===== src/rtl/boot_loader_ctrl.sv =====
`default_nettype none
// ============================================================================
// Module   : boot_loader_ctrl
// Purpose  : Holds the core in reset, loads a little-endian program image
//            from a byte stream into instruction memory, then releases the
//            core at the programmed entry PC.
//            Stream layout: ENTRY, N, N payload words (4 bytes each, LE).
// Options  : CHECKSUM_EN - when defined, a 4-byte trailer carrying the
//            modulo-2^32 sum of the payload words must follow the payload.
// Revision : 1.0 - initial release
// ============================================================================
module boot_loader_ctrl #(
    parameter int WIDTH = 32,
    parameter int IADDR = 10
) (
    input  logic             clk,
    input  logic             reset_n,
    input  logic             start,
    input  logic             in_valid,
    input  logic [7:0]       in_data,
    output logic             in_ready,
    output logic             imem_wr_en,
    output logic [IADDR-1:0] imem_wr_addr,
    output logic [WIDTH-1:0] imem_wdata,
    output logic             core_reset_n,
    output logic [WIDTH-1:0] init_pc,
    output logic             busy,
    output logic             error
);

    // Word index width: imem holds 2^(IADDR-2) words.
    localparam int               IDX_W   = IADDR - 2;
    localparam logic [WIDTH-1:0] CAP_W   = WIDTH'(1) << IDX_W;
    localparam logic [IDX_W-1:0] IDX_ONE = IDX_W'(1);

    typedef enum logic [2:0] {
        ST_IDLE    = 3'd0,
        ST_HDR_PC  = 3'd1,
        ST_HDR_LEN = 3'd2,
        ST_LOAD    = 3'd3,
        ST_RUN     = 3'd4,
        ST_ERR     = 3'd5
`ifdef CHECKSUM_EN
        ,
        ST_CHK     = 3'd6
`endif
    } state_t;

    // State entered once the payload (possibly empty) has been consumed.
`ifdef CHECKSUM_EN
    localparam state_t ST_POST = ST_CHK;
`else
    localparam state_t ST_POST = ST_RUN;
`endif

    state_t             state_q, state_d;
    logic [1:0]         byte_cnt_q, byte_cnt_d;
    logic [23:0]        asm_q, asm_d;
    logic [WIDTH-1:0]   entry_q, entry_d;
    logic [IDX_W-1:0]   last_idx_q, last_idx_d;
    logic [IDX_W-1:0]   word_idx_q, word_idx_d;
    logic               in_ready_q, in_ready_d;
    logic               wr_en_q, wr_en_d;
    logic [IADDR-1:0]   wr_addr_q, wr_addr_d;
    logic [WIDTH-1:0]   wdata_q, wdata_d;
    logic               core_reset_n_q, core_reset_n_d;
    logic [WIDTH-1:0]   init_pc_q, init_pc_d;
    logic               busy_q, busy_d;
    logic               error_q, error_d;
`ifdef CHECKSUM_EN
    logic [WIDTH-1:0]   sum_q, sum_d;
`endif

    logic               w_accept;
    logic               w_word_done;
    logic [WIDTH-1:0]   w_word;
    logic               w_stream_d;

    // A byte moves only when both sides agree; the 4th byte completes a word.
    assign w_accept    = in_valid && in_ready_q;
    assign w_word_done = w_accept && (byte_cnt_q == 2'd3);
    assign w_word      = {in_data, asm_q};

    // Next-state, byte assembly, write sequencing and registered-output decode.
    always_comb begin
        state_d        = state_q;
        byte_cnt_d     = byte_cnt_q;
        asm_d          = asm_q;
        entry_d        = entry_q;
        last_idx_d     = last_idx_q;
        word_idx_d     = word_idx_q;
        wr_en_d        = 1'b0;
        wr_addr_d      = wr_addr_q;
        wdata_d        = wdata_q;
        init_pc_d      = init_pc_q;
        w_stream_d     = 1'b0;
`ifdef CHECKSUM_EN
        sum_d          = sum_q;
`endif

        if (w_accept) begin
            byte_cnt_d = byte_cnt_q + 2'd1;
            case (byte_cnt_q)
                2'd0:    asm_d[7:0]   = in_data;
                2'd1:    asm_d[15:8]  = in_data;
                2'd2:    asm_d[23:16] = in_data;
                default: asm_d        = asm_q;
            endcase
        end

        case (state_q)
            ST_IDLE, ST_RUN, ST_ERR: begin
                if (start) begin
                    state_d    = ST_HDR_PC;
                    byte_cnt_d = 2'd0;
                    asm_d      = '0;
                    word_idx_d = '0;
`ifdef CHECKSUM_EN
                    sum_d      = '0;
`endif
                end
            end
            ST_HDR_PC: begin
                if (w_word_done) begin
                    entry_d = w_word;
                    state_d = (w_word[1:0] != 2'b00) ? ST_ERR : ST_HDR_LEN;
                end
            end
            ST_HDR_LEN: begin
                if (w_word_done) begin
                    // N == CAP truncates to 0, so N-1 wraps to CAP-1 as intended.
                    last_idx_d = w_word[IDX_W-1:0] - IDX_ONE;
                    if (w_word > CAP_W) begin
                        state_d = ST_ERR;
                    end else if (w_word == '0) begin
                        state_d = ST_POST;
                    end else begin
                        state_d = ST_LOAD;
                    end
                end
            end
            ST_LOAD: begin
                if (w_word_done) begin
                    wr_en_d   = 1'b1;
                    wr_addr_d = {word_idx_q, 2'b00};
                    wdata_d   = w_word;
`ifdef CHECKSUM_EN
                    sum_d     = sum_q + w_word;
`endif
                    // Index stops at the last word so the address never wraps.
                    if (word_idx_q == last_idx_q) begin
                        state_d = ST_POST;
                    end else begin
                        word_idx_d = word_idx_q + IDX_ONE;
                    end
                end
            end
`ifdef CHECKSUM_EN
            ST_CHK: begin
                if (w_word_done) begin
                    state_d = (w_word == sum_q) ? ST_RUN : ST_ERR;
                end
            end
`endif
            default: state_d = ST_IDLE;
        endcase

        w_stream_d = (state_d == ST_HDR_PC) || (state_d == ST_HDR_LEN) ||
                     (state_d == ST_LOAD);
`ifdef CHECKSUM_EN
        if (state_d == ST_CHK) begin
            w_stream_d = 1'b1;
        end
`endif

        // Ready drops for one cycle after every completed word.
        in_ready_d     = w_stream_d && !w_word_done;
        busy_d         = w_stream_d;
        error_d        = (state_d == ST_ERR);
        // Release one cycle after RUN is entered, behind the last imem write.
        core_reset_n_d = (state_q == ST_RUN) && (state_d == ST_RUN);
        if ((state_d == ST_RUN) && (state_q != ST_RUN)) begin
            init_pc_d = entry_q;
        end
    end

    // State and output registers with synchronous active-low reset.
    always_ff @(posedge clk) begin
        if (!reset_n) begin
            state_q        <= ST_IDLE;
            byte_cnt_q     <= '0;
            asm_q          <= '0;
            entry_q        <= '0;
            last_idx_q     <= '0;
            word_idx_q     <= '0;
            in_ready_q     <= 1'b0;
            wr_en_q        <= 1'b0;
            wr_addr_q      <= '0;
            wdata_q        <= '0;
            core_reset_n_q <= 1'b0;
            init_pc_q      <= '0;
            busy_q         <= 1'b0;
            error_q        <= 1'b0;
`ifdef CHECKSUM_EN
            sum_q          <= '0;
`endif
        end else begin
            state_q        <= state_d;
            byte_cnt_q     <= byte_cnt_d;
            asm_q          <= asm_d;
            entry_q        <= entry_d;
            last_idx_q     <= last_idx_d;
            word_idx_q     <= word_idx_d;
            in_ready_q     <= in_ready_d;
            wr_en_q        <= wr_en_d;
            wr_addr_q      <= wr_addr_d;
            wdata_q        <= wdata_d;
            core_reset_n_q <= core_reset_n_d;
            init_pc_q      <= init_pc_d;
            busy_q         <= busy_d;
            error_q        <= error_d;
`ifdef CHECKSUM_EN
            sum_q          <= sum_d;
`endif
        end
    end

    assign in_ready     = in_ready_q;
    assign imem_wr_en   = wr_en_q;
    assign imem_wr_addr = wr_addr_q;
    assign imem_wdata   = wdata_q;
    assign core_reset_n = core_reset_n_q;
    assign init_pc      = init_pc_q;
    assign busy         = busy_q;
    assign error        = error_q;

endmodule
`default_nettype wire


===== config.mk =====
export PLATFORM = ihp-sg13g2
export DESIGN_NAME = boot_loader_ctrl
export DESIGN_NICKNAME = d
export VERILOG_FILES = /design/src/rtl/boot_loader_ctrl.sv
export SDC_FILE = /design/constraint.sdc
export NUM_CORES = 1
export LEC_CHECK = 0
export ABC_AREA = 1
export BUFFER_PORTS_ARGS = -buffer_cell sg13g2_buf_2
export CAP_MARGIN = 0
export CORE_AREA = 18 18 248 137
export CTS_CLUSTER_DIAMETER = 30
export DETAILED_ROUTE_END_ITERATION = 8
export DIE_AREA = 0 0 266 155
export MAX_ROUTING_LAYER = Metal4
export PLACE_DENSITY = 0.69
export RECOVER_POWER = 50
export SYNTH_ARGS = -nofsm -noshare
export SYNTH_HDL_FRONTEND = slang
export SYNTH_SLANG_ARGS = --single-unit

===== constraint.sdc =====
create_clock -name clk -period 2.3 [get_ports clk]
set_input_delay 0.23 -clock clk [delete_from_list [all_inputs] [get_ports clk]]
set_output_delay 0.23 -clock clk [all_outputs]
set_load 0.02 [all_outputs]

==> results.yml, run 1 <==
outcome:
  outcome: "finished, violations left"
  violations: "max-fanout violations"
power_and_ir_drop:
  irDropWorstVdd_uv: 6190
  leakage_uw: 0.738
  cellPowerDensity_nw_per_um2: 416
worst_setup_path:
  crit_path_max_fanout: 8
  slowest_stage: "nor3_2"
  criticalPathCategory: "reg2reg"
  path_buf_inv: 4
  cp-end-kind: "flop"
  crit_path_start_kind: "flop"
  reg2reg_slack_ps: 350
  critical_path.top_delay_family: "simple AND/OR/NAND/NOR gates"
  rr_startpoint: "asm_q[3]$_SDFF_PN0_"
  max_stage_delay_ps: 220
  crit_chain: "inv_1, nand4_1, nor3_2, nand2_2, nor2_2, nor2_2, nor3_2, buf_1, buf_1, buf_1, a21oi_1, nor2_1"
  cp_data_required_time_ps: 2550
  reg2reg_to: "init_pc[14]$_SDFFE_PN0P_"
  ff2ff_path_depth: 12
  crit_path_frequent_cell: "buf_1"
  worstPathArrival_ps: 2200
route:
  avgRoutedWirePerCell_um: 23.4
  drcViolationCount: 0
  drt_first_pass_iters: 4
  vias: 5763
  routed_wl_um: 25800
  antenna_left: 0
  vias_per_cell: 5.22
  drtIter0Drc: 246
place:
  gp_congestion: 0.631
  numPortBuffers: 88
  hpwl_um: 20600
  place_area_um2: 15000
timing:
  holdWs_ps: 66.9
  worst_slew_pin_slew_ps: 259
  fin_worst_skew_ps: 7.67
  drv_fanout: 1
  final.period_utilization: 0.846
  max_freq_mhz: 514
  grt_setup_unrepaired: "false"
  max_slew_margin: 0.897
  tns_ps: 0
  fin_crit_ps: 1950
  hold_viol: 0
  slew_violations: 0
  setup_viol: 0
synth:
  synthDominantCellAreaShare: 0.580
  postSynthRegisterBits: 154
  synthTopCellsByCount: "154 x dfrbpq_1, 129 x a21oi_1, 111 x inv_1"
  yosys_most_used_dff: "dfrbpq_1"
  syn_area_um2: 13000
  yosysMostFrequentCell: "dfrbpq_1"
  synth_top_area_cell: "dfrbpq_1"
  synth_xor_area_frac: 0.0145
  synth_compound_area_frac: 0.167
  synthMuxAreaShare: 0
  synth.distinct_cells: 27
  yosys_warnings: 1
  synthCells: 785
  synth_comb_area_leader: "compound AO/OA/AOI/OAI gates"
  ys_top_cells_by_area: "dfrbpq_1 58%, a21oi_1 9.0%, o21ai_1 7.7%"
  yosysSeqAreaShare: 0.580
  syn_area_per_cell_um2: 16.6
  synth_simple_gate_area_share: 0.153
min_path:
  worstHoldEndpoint: "imem_wr_addr[6]$_SDFFE_PN0P_"
  hold_path.class: "in2reg"
  hold_start: "reset_n"
  hold-path-cell-count: 3
global_routing:
  grt_pass1_vias: 6228
  grt_max_degree: 17
  antenna_found_initial: 0
  grt_pass1_wl_um: 40500
  gr-total-overflow: 0
  grt_usage: 0.118
die:
  die_w_um: 266
  rows: 31
  die_h_um: 155
  core_area_um2: 26900
  tap_cells: 0
  num_io_pins: 91
  start_util: 0.484
  die-area_um2: 41200
clock_network:
  numClockSinks: 154
  worstSkewPairLatency_ps: 370
  numCtsBuffers: 49
  cts_setup_buffers: 0
  ctsHoldBuffers: 0
  ctsResizeCount: 0
  cts_root_buf: "buf_8"
  clk_pin_slew_ps: 30
  clockBufferDepth: 3
  cts_tree: "done"
  ctsHtreeMaxLevel: 5
cells_and_area:
  final_area_um2: 16400
  fin_nets: 1113
  syn_to_final_growth_pct: 25.9
  drive_gt1_frac: 0.120
  final.fill_count: 1462
  antenna_cells: 0
  regArea_um2: 7540
  multiInputGateArea_um2: 4350
run:
  drv_cap: 0
-- cell type report --
type,count,area share
flip-flops and latches,154,0.461
clock inverters,6,0.00199
repair buffers,162,0.0731
clock buffers,49,0.0918
inverters,114,0.0381
tie cells,156,0.0691
multi-input cells,464,0.265
-- worst max path at each step --
stage,to,startpoint,slack [ps],cells after the start
2_1_floorplan,init_pc[2]$_SDFFE_PN0P_,asm_q[0]$_SDFF_PN0_,810,13
4_1_cts,init_pc[1]$_SDFFE_PN0P_,asm_q[3]$_SDFF_PN0_,390,12
5_1_grt,imem_wdata[27]$_SDFFE_PN0P_,in_ready$_SDFF_PN0_,130,10
3_5_place_dp,init_pc[1]$_SDFFE_PN0P_,in_data[6],290,15
6_report,init_pc[14]$_SDFFE_PN0P_,asm_q[3]$_SDFF_PN0_,350,12
3_3_place_gp,init_pc[7]$_SDFFE_PN0P_,in_data[6],360,15
-- cells in the final DEF (no fill, tap or decap), types with 3 or more instances in the layout --
master | synthesis | layout
a21oi_1 | 129 | 129
buf_1 | 37 | 150
buf_16 | 0 | 16
buf_2 | 6 | 12
buf_8 | 4 | 33
dfrbpq_1 | 154 | 154
inv_1 | 111 | 118
nand2_1 | 38 | 38
nand2_2 | 43 | 43
nand3_1 | 46 | 46
nor2_1 | 35 | 36
nor2_2 | 5 | 4
nor2b_1 | 3 | 3
nor2b_2 | 20 | 20
nor3_1 | 11 | 11
o21ai_1 | 110 | 110
tiehi | 1 | 154
xnor2_1 | 10 | 10
xor2_1 | 3 | 3
-- worst register-to-register path: stages, from the launching register on --
cell	delay [ps]
dfrbpq_1	190
inv_1	130
nand4_1	210
nor3_2	180
nand2_2	90
nor2_2	80
nor2_2	60
nor3_2	220
buf_1	170
buf_1	140
buf_1	180
a21oi_1	120
nor2_1	60
-- flip-flops by register name, indices dropped and copies added (netlist names), 2 cells and up --
name	cells
asm_q	24
byte_cnt_q	2
entry_q	32
imem_wdata	32
imem_wr_addr	8
init_pc	32
last_idx_q	8
state_q	3
word_idx_q	8
-- per-stage QoR --
stage,std cells,setup slack (ps),total power (uW),util
6_report,1105,353,6810,0.609
5_1_grt,1105,128,6990,0.609
4_1_cts,1105,386,6820,0.615
3_5_place_dp,1050,294,3840,0.558
3_3_place_gp,1050,361,3840,0.558
2_1_floorplan,939,808,3790,-
-- metal layers --
| metal | wire length, um | track usage | up-vias |
|---|---|---|---|
| Metal4 | 476 | 0 | 0 |
| Metal5 | 0 | - | - |
| Metal1 | - | - | 3166 |
| Metal3 | 13900 | 0.167 | 83 |
| Metal2 | 11500 | 0.174 | 2514 |
-- where the power goes --
| group | total, uW | switching (uW) | internal [uW] |
|---|---|---|---|
| combinational | 171 | 133 | 38.4 |
| sequential | 3650 | 6.96 | 3640 |
| clock | 2990 | 921 | 2070 |
-- logic make-up after synthesis --
group | count (synthesis)
AO/OA/AOI/OAI | 239
flip-flops | 154
XOR/XNOR | 13
AND/OR/NAND/NOR | 212
buffers and inverters | 165
other | 2
Power figures use the tool's default switching activity.
==> inputs of run 2 (changes only) <==
- clock period: 2.3 -> 1.8 ns (I/O delays scaled with it)
==> results.yml, run 2 (synthesis results as in run 1) <==
timing:
  drv_fanout: 1
  fin_worst_skew_ps: 9.27
  worst_slew_pin_slew_ps: 310
  layout_setup_ws_ps: 128
  grt_setup_unrepaired: "false"
  max_slew_margin: 0.876
  tns_ps: 0
  final.period_utilization: 0.929
  fin_crit_ps: 1670
  holdWs_ps: 35.9
  setup_viol: 0
  slew_violations: 0
  hold_viol: 0
  max_freq_mhz: 598
cells_and_area:
  syn_to_final_growth_pct: 28.6
  final_core_util: 0.622
  antenna_cells: 0
  drive_gt1_frac: 0.134
  final_cell_mix: "168 x buf_1, 154 x tiehi, 153 x dfrbpq_1"
  fin_nets: 1146
  final_common_cell: "buf_1"
worst_setup_path:
  crit_path_max_fanout: 8
  crit_path_frequent_cell: "nor2_2"
  cp_data_required_time_ps: 2060
  slowest_stage: "dlygate4sd3_1"
  criticalPathCategory: "in2reg"
  max_stage_delay_ps: 360
  cp-end-kind: "flop"
  crit_chain: "dlygate4sd3_1, buf_2, inv_1, nand3_1, nor2_1, nand2_1, nor2_2, nand2_1, nor2_2, nor2_2, nor3_2, buf_4, buf_2, nand3_1, nor2b_2"
  worstPathArrival_ps: 1930
  crit_path_start_kind: "input pin"
global_routing:
  gr-total-overflow: 0
  antenna_found_initial: 0
  grt_max_degree: 17
  grt_usage: 0.118
  grt_pass1_vias: 6464
  grt_pass1_wl_um: 41000
run:
  drv_cap: 0
clock_network:
  ctsHtreeMaxLevel: 5
  cts_tree: "done"
  clockBufferDepth: 3
  worstSkewPairLatency_ps: 370
  cts_root_buf: "buf_8"
  clk_pin_slew_ps: 20
  numCtsBuffers: 49
  numClockSinks: 154
place:
  gp_congestion: 0.635
  numPortBuffers: 88
  hpwl_um: 20600
  pre_cts_ws_ps: 13.9
power_and_ir_drop:
  leakage_uw: 0.727
  irDropWorstVdd_uv: 8110
  cellPowerDensity_nw_per_um2: 523
die:
  tap_cells: 0
  die_h_um: 155
  core_area_um2: 26900
  die_w_um: 266
  num_io_pins: 91
  start_util: 0.484
  die-area_um2: 41200
  rows: 31
route:
  drt_first_pass_iters: 4
  drtIter0Drc: 321
  antenna_left: 0
  drcViolationCount: 0
  vias_per_cell: 5.21
  vias: 5933
  routed_wl_um: 26000
  avgRoutedWirePerCell_um: 22.8
min_path:
  hold_path.class: "in2reg"
outcome:
  outcome: "finished, violations left"
  violations: "max-fanout violations"
## run 2: cell count changes in the layout (fill, tap and decap cells not counted), moves of 3 or more
| cell | before | now |
|---|---|---|
| buf_1 | 150 | 168 |
| buf_2 | 12 | 19 |
| buf_4 | 0 | 4 |
| buf_8 | 33 | 36 |
| nor2_1 | 36 | 33 |
| nor2_2 | 4 | 7 |
## run 2: worst paths after layout
| path | to | from | slack, ps | cells past startpoint |
|---|---|---|---|---|
| worst max-delay path | init_pc[19]$_SDFFE_PN0P_ | in_data[3] | 130 | 15 |
| worst min-delay path | byte_cnt_q[0]$_SDFF_PN0_ | in_valid | 40 | 3 |
| worst max register to register | init_pc[19]$_SDFFE_PN0P_ | asm_q[4]$_SDFF_PN0_ | 130 | 11 |
| worst min register to register | init_pc[0]$_SDFFE_PN0P_ | init_pc[0]$_SDFFE_PN0P_ | 280 | 2 |
## run 2: cell type report
| cell class | instances | area (um2) |
|---|---|---|
| fill | 1421 | 10200 |
| sequential | 154 | 7550 |
| multi-input combinational | 464 | 4360 |
| timing repair buffer | 195 | 1540 |
| clock buffer | 49 | 1500 |
| tie | 156 | 1130 |
| inverter | 114 | 626 |
| clock inverter | 6 | 32.7 |
## run 2: layer usage
metal / up-vias / wire length [um] / global-route usage
Metal1: 3224 / - / -
Metal2: 2620 / 11400 / 0.171
Metal3: 89 / 14100 / 0.170
Metal4: 0 / 501 / 0
Metal5: - / 0 / -
## run 2: report_power, final
| group | total, uW | switching [uW] | internal (uW) |
|---|---|---|---|
| Clock | 3850 | 1210 | 2640 |
| Combinational | 240 | 177 | 62.6 |
| Sequential | 4660 | 8.63 | 4650 |
| Total | 8750 | 1390 | 7360 |
## run 2: timing repair
item / CTS / global route
setup endpoints to repair: 0 / 30
gates resized for setup: 0 / 6
hold endpoints to repair: 1 / 0
setup buffers: 0 / 7
hold buffers: 1 / 0
## run 2: stage by stage
step                instance area [um2]  power (uW)  std cells
floorplan                         14100        4840        939
global placement                  15200        4930       1075
detailed placement                15200        4930       1075
CTS                               16800        8760       1131
global route                      16700        8970       1138
finish                            16700        8750       1138
## run 2: worst max-delay path: cells and delay by family
kind | cells | cell delay [ps]
simple gates | 10 | 920
buf+inv | 5 | 790
==> inputs of run 3 (changes only) <==
- CTS_BUF_LIST: default -> sg13g2_buf_8
- PLACE_DENSITY: 0.69 -> default
- PLACE_DENSITY_LB_ADDON: default -> 0.15
==> results.yml, run 3 (synthesis results as in run 1) <==
clock_network:
  numCtsBuffers: 49
  cts_root_buf: "buf_8"
  numClockSinks: 154
  clk_pin_slew_ps: 30
  ctsHtreeMaxLevel: 5
  cts_tree: "done"
  worstSkewPairLatency_ps: 300
  clockBufferDepth: 3
power_and_ir_drop:
  irDropWorstVdd_uv: 7060
  pwr-share-clk: 0.384
  cellPowerDensity_nw_per_um2: 485
  total_power_uw: 7960
  switching_power_uw: 1240
  leakage_uw: 0.734
  intPower_uw: 6720
  p_comb_frac: 0.030
  swShare: 0.156
  seq_power_share: 0.586
cells_and_area:
  antenna_cells: 0
  fin_nets: 1146
  final.fill_count: 1461
  finalNonFillerCells: 1138
  syn_to_final_growth_pct: 26.2
  final_cell_mix: "163 x buf_1, 154 x dfrbpq_1, 154 x tiehi"
  final_common_cell: "buf_1"
  regArea_um2: 7540
  drive_gt1_frac: 0.140
  multiInputGateArea_um2: 4370
worst_setup_path:
  criticalPathCategory: "reg2reg"
  ff2ff_path_depth: 13
  cp_data_required_time_ps: 1980
  crit_path_max_fanout: 8
  crit_path_frequent_cell: "nand3_1"
  crit_chain: "nor2_2, nand4_1, buf_2, nor3_2, buf_1, nand3_1, nand3_1, nand2_1, nand2_2, buf_1, nand3_1, nand2_1, nor2_1"
  cp-end-kind: "flop"
  slowest_stage: "dfrbpq_1"
  reg2reg_to: "init_pc[14]$_SDFFE_PN0P_"
  worstPathArrival_ps: 1880
  rr_startpoint: "asm_q[0]$_SDFF_PN0_"
  max_stage_delay_ps: 220
  crit_path_start_kind: "flop"
  reg2reg_slack_ps: 100
timing:
  max_freq_mhz: 589
  setup_viol: 0
  fin_worst_skew_ps: 4.70
  worst_slew_pin_slew_ps: 314
  fin_crit_ps: 1700
  hold_viol: 0
  drv_fanout: 1
  final.period_utilization: 0.943
  max_slew_margin: 0.875
  slew_violations: 0
  grt_setup_unrepaired: "true"
min_path:
  hold_path.class: "in2reg"
  hold_start: "in_valid"
  worstHoldEndpoint: "byte_cnt_q[0]$_SDFF_PN0_"
  hold-path-cell-count: 3
route:
  antenna_left: 0
  avgRoutedWirePerCell_um: 22.9
  vias: 5795
  vias_per_cell: 5.09
  drt_first_pass_iters: 4
  drtIter0Drc: 337
  routed_wl_um: 26100
  drcViolationCount: 0
global_routing:
  antenna_found_initial: 0
  gr-total-overflow: 0
  grt_usage: 0.118
  grt_max_degree: 17
  grt_pass1_vias: 6205
  grt_pass1_wl_um: 40800
place:
  numPortBuffers: 88
  hpwl_um: 20800
  gp_congestion: 0.623
  dp_cells: 1070
die:
  die_h_um: 155
  core_area_um2: 26900
  die-area_um2: 41200
  rows: 31
  num_io_pins: 91
  start_util: 0.484
  die_w_um: 266
  tap_cells: 0
outcome:
  outcome: "finished, violations left"
  violations: "max-fanout violations"
run:
  drv_cap: 0
-- run 3: worst max-delay path by stage --
stage | slack [ps] | depth (start not counted) | endpoint | start
CTS | 80 | 10 | init_pc[19]$_SDFFE_PN0P_ | in_ready$_SDFF_PN0_
global route | -50 | 13 | init_pc[1]$_SDFFE_PN0P_ | in_ready$_SDFF_PN0_
detailed placement | 30 | 16 | init_pc[7]$_SDFFE_PN0P_ | in_data[5]
global placement | 90 | 16 | init_pc[7]$_SDFFE_PN0P_ | in_data[6]
floorplan | 310 | 13 | init_pc[2]$_SDFFE_PN0P_ | asm_q[0]$_SDFF_PN0_
finish | 100 | 13 | init_pc[14]$_SDFFE_PN0P_ | asm_q[0]$_SDFF_PN0_
-- run 3: repair_timing --
item / 4_1_cts / 5_1_grt
hold buffers: 0 / 0
resized for setup: 0 / 12
setup buffers: 0 / 13
endpoints found under the setup margin: 0 / 43
-- run 3: final cells by class --
class | count | share of cell area
multi-input combinational | 464 | 0.266
clock inverter | 6 | 0.00199
tie | 156 | 0.0690
clock buffer | 49 | 0.0704
timing repair buffer | 195 | 0.0949
inverter | 114 | 0.0381
sequential | 154 | 0.459
-- run 3: routing by layer --
layer | GRT usage | vias to the layer above | wire length [um]
Metal2 | 0.173 | 2490 | 11800
Metal3 | 0.166 | 68 | 13900
Metal4 | 0.000952 | 0 | 398
Metal1 | - | 3237 | -
Metal5 | - | - | 0
-- run 3: per-stage QoR --
stage | hold slack [ps] | area (um2) | TNS [ps] | setup WS, ps | util
2_1_floorplan | 270 | 14100 | 0 | 308 | -
3_3_place_gp | 279 | 15200 | 0 | 94.9 | 0.566
3_5_place_dp | 278 | 15200 | 0 | 26.9 | 0.566
4_1_cts | 74.2 | 16400 | 0 | 80.3 | 0.610
5_1_grt | 89.2 | 16400 | -377 | -47.2 | 0.611
6_report | 93.8 | 16400 | 0 | 103 | 0.611
-- run 3: power by group through the flow --
| stage | sequential (uW) | clock (uW) | combinational, uW |
|---|---|---|---|
| after floorplan | 4700 | 0 | 146 |
| after global placement | 4700 | 0 | 225 |
| after detailed placement | 4700 | 0 | 226 |
| after CTS | 4660 | 3090 | 227 |
| after global routing | 4660 | 3250 | 272 |
| final | 4660 | 3060 | 242 |
-- run 3: critical path, delay by kind of cell, from the launching register on --
kind	cells	cell delay, ps
DFF	1	220
buffers and inverters	3	400
and+or+nand+nor	10	960
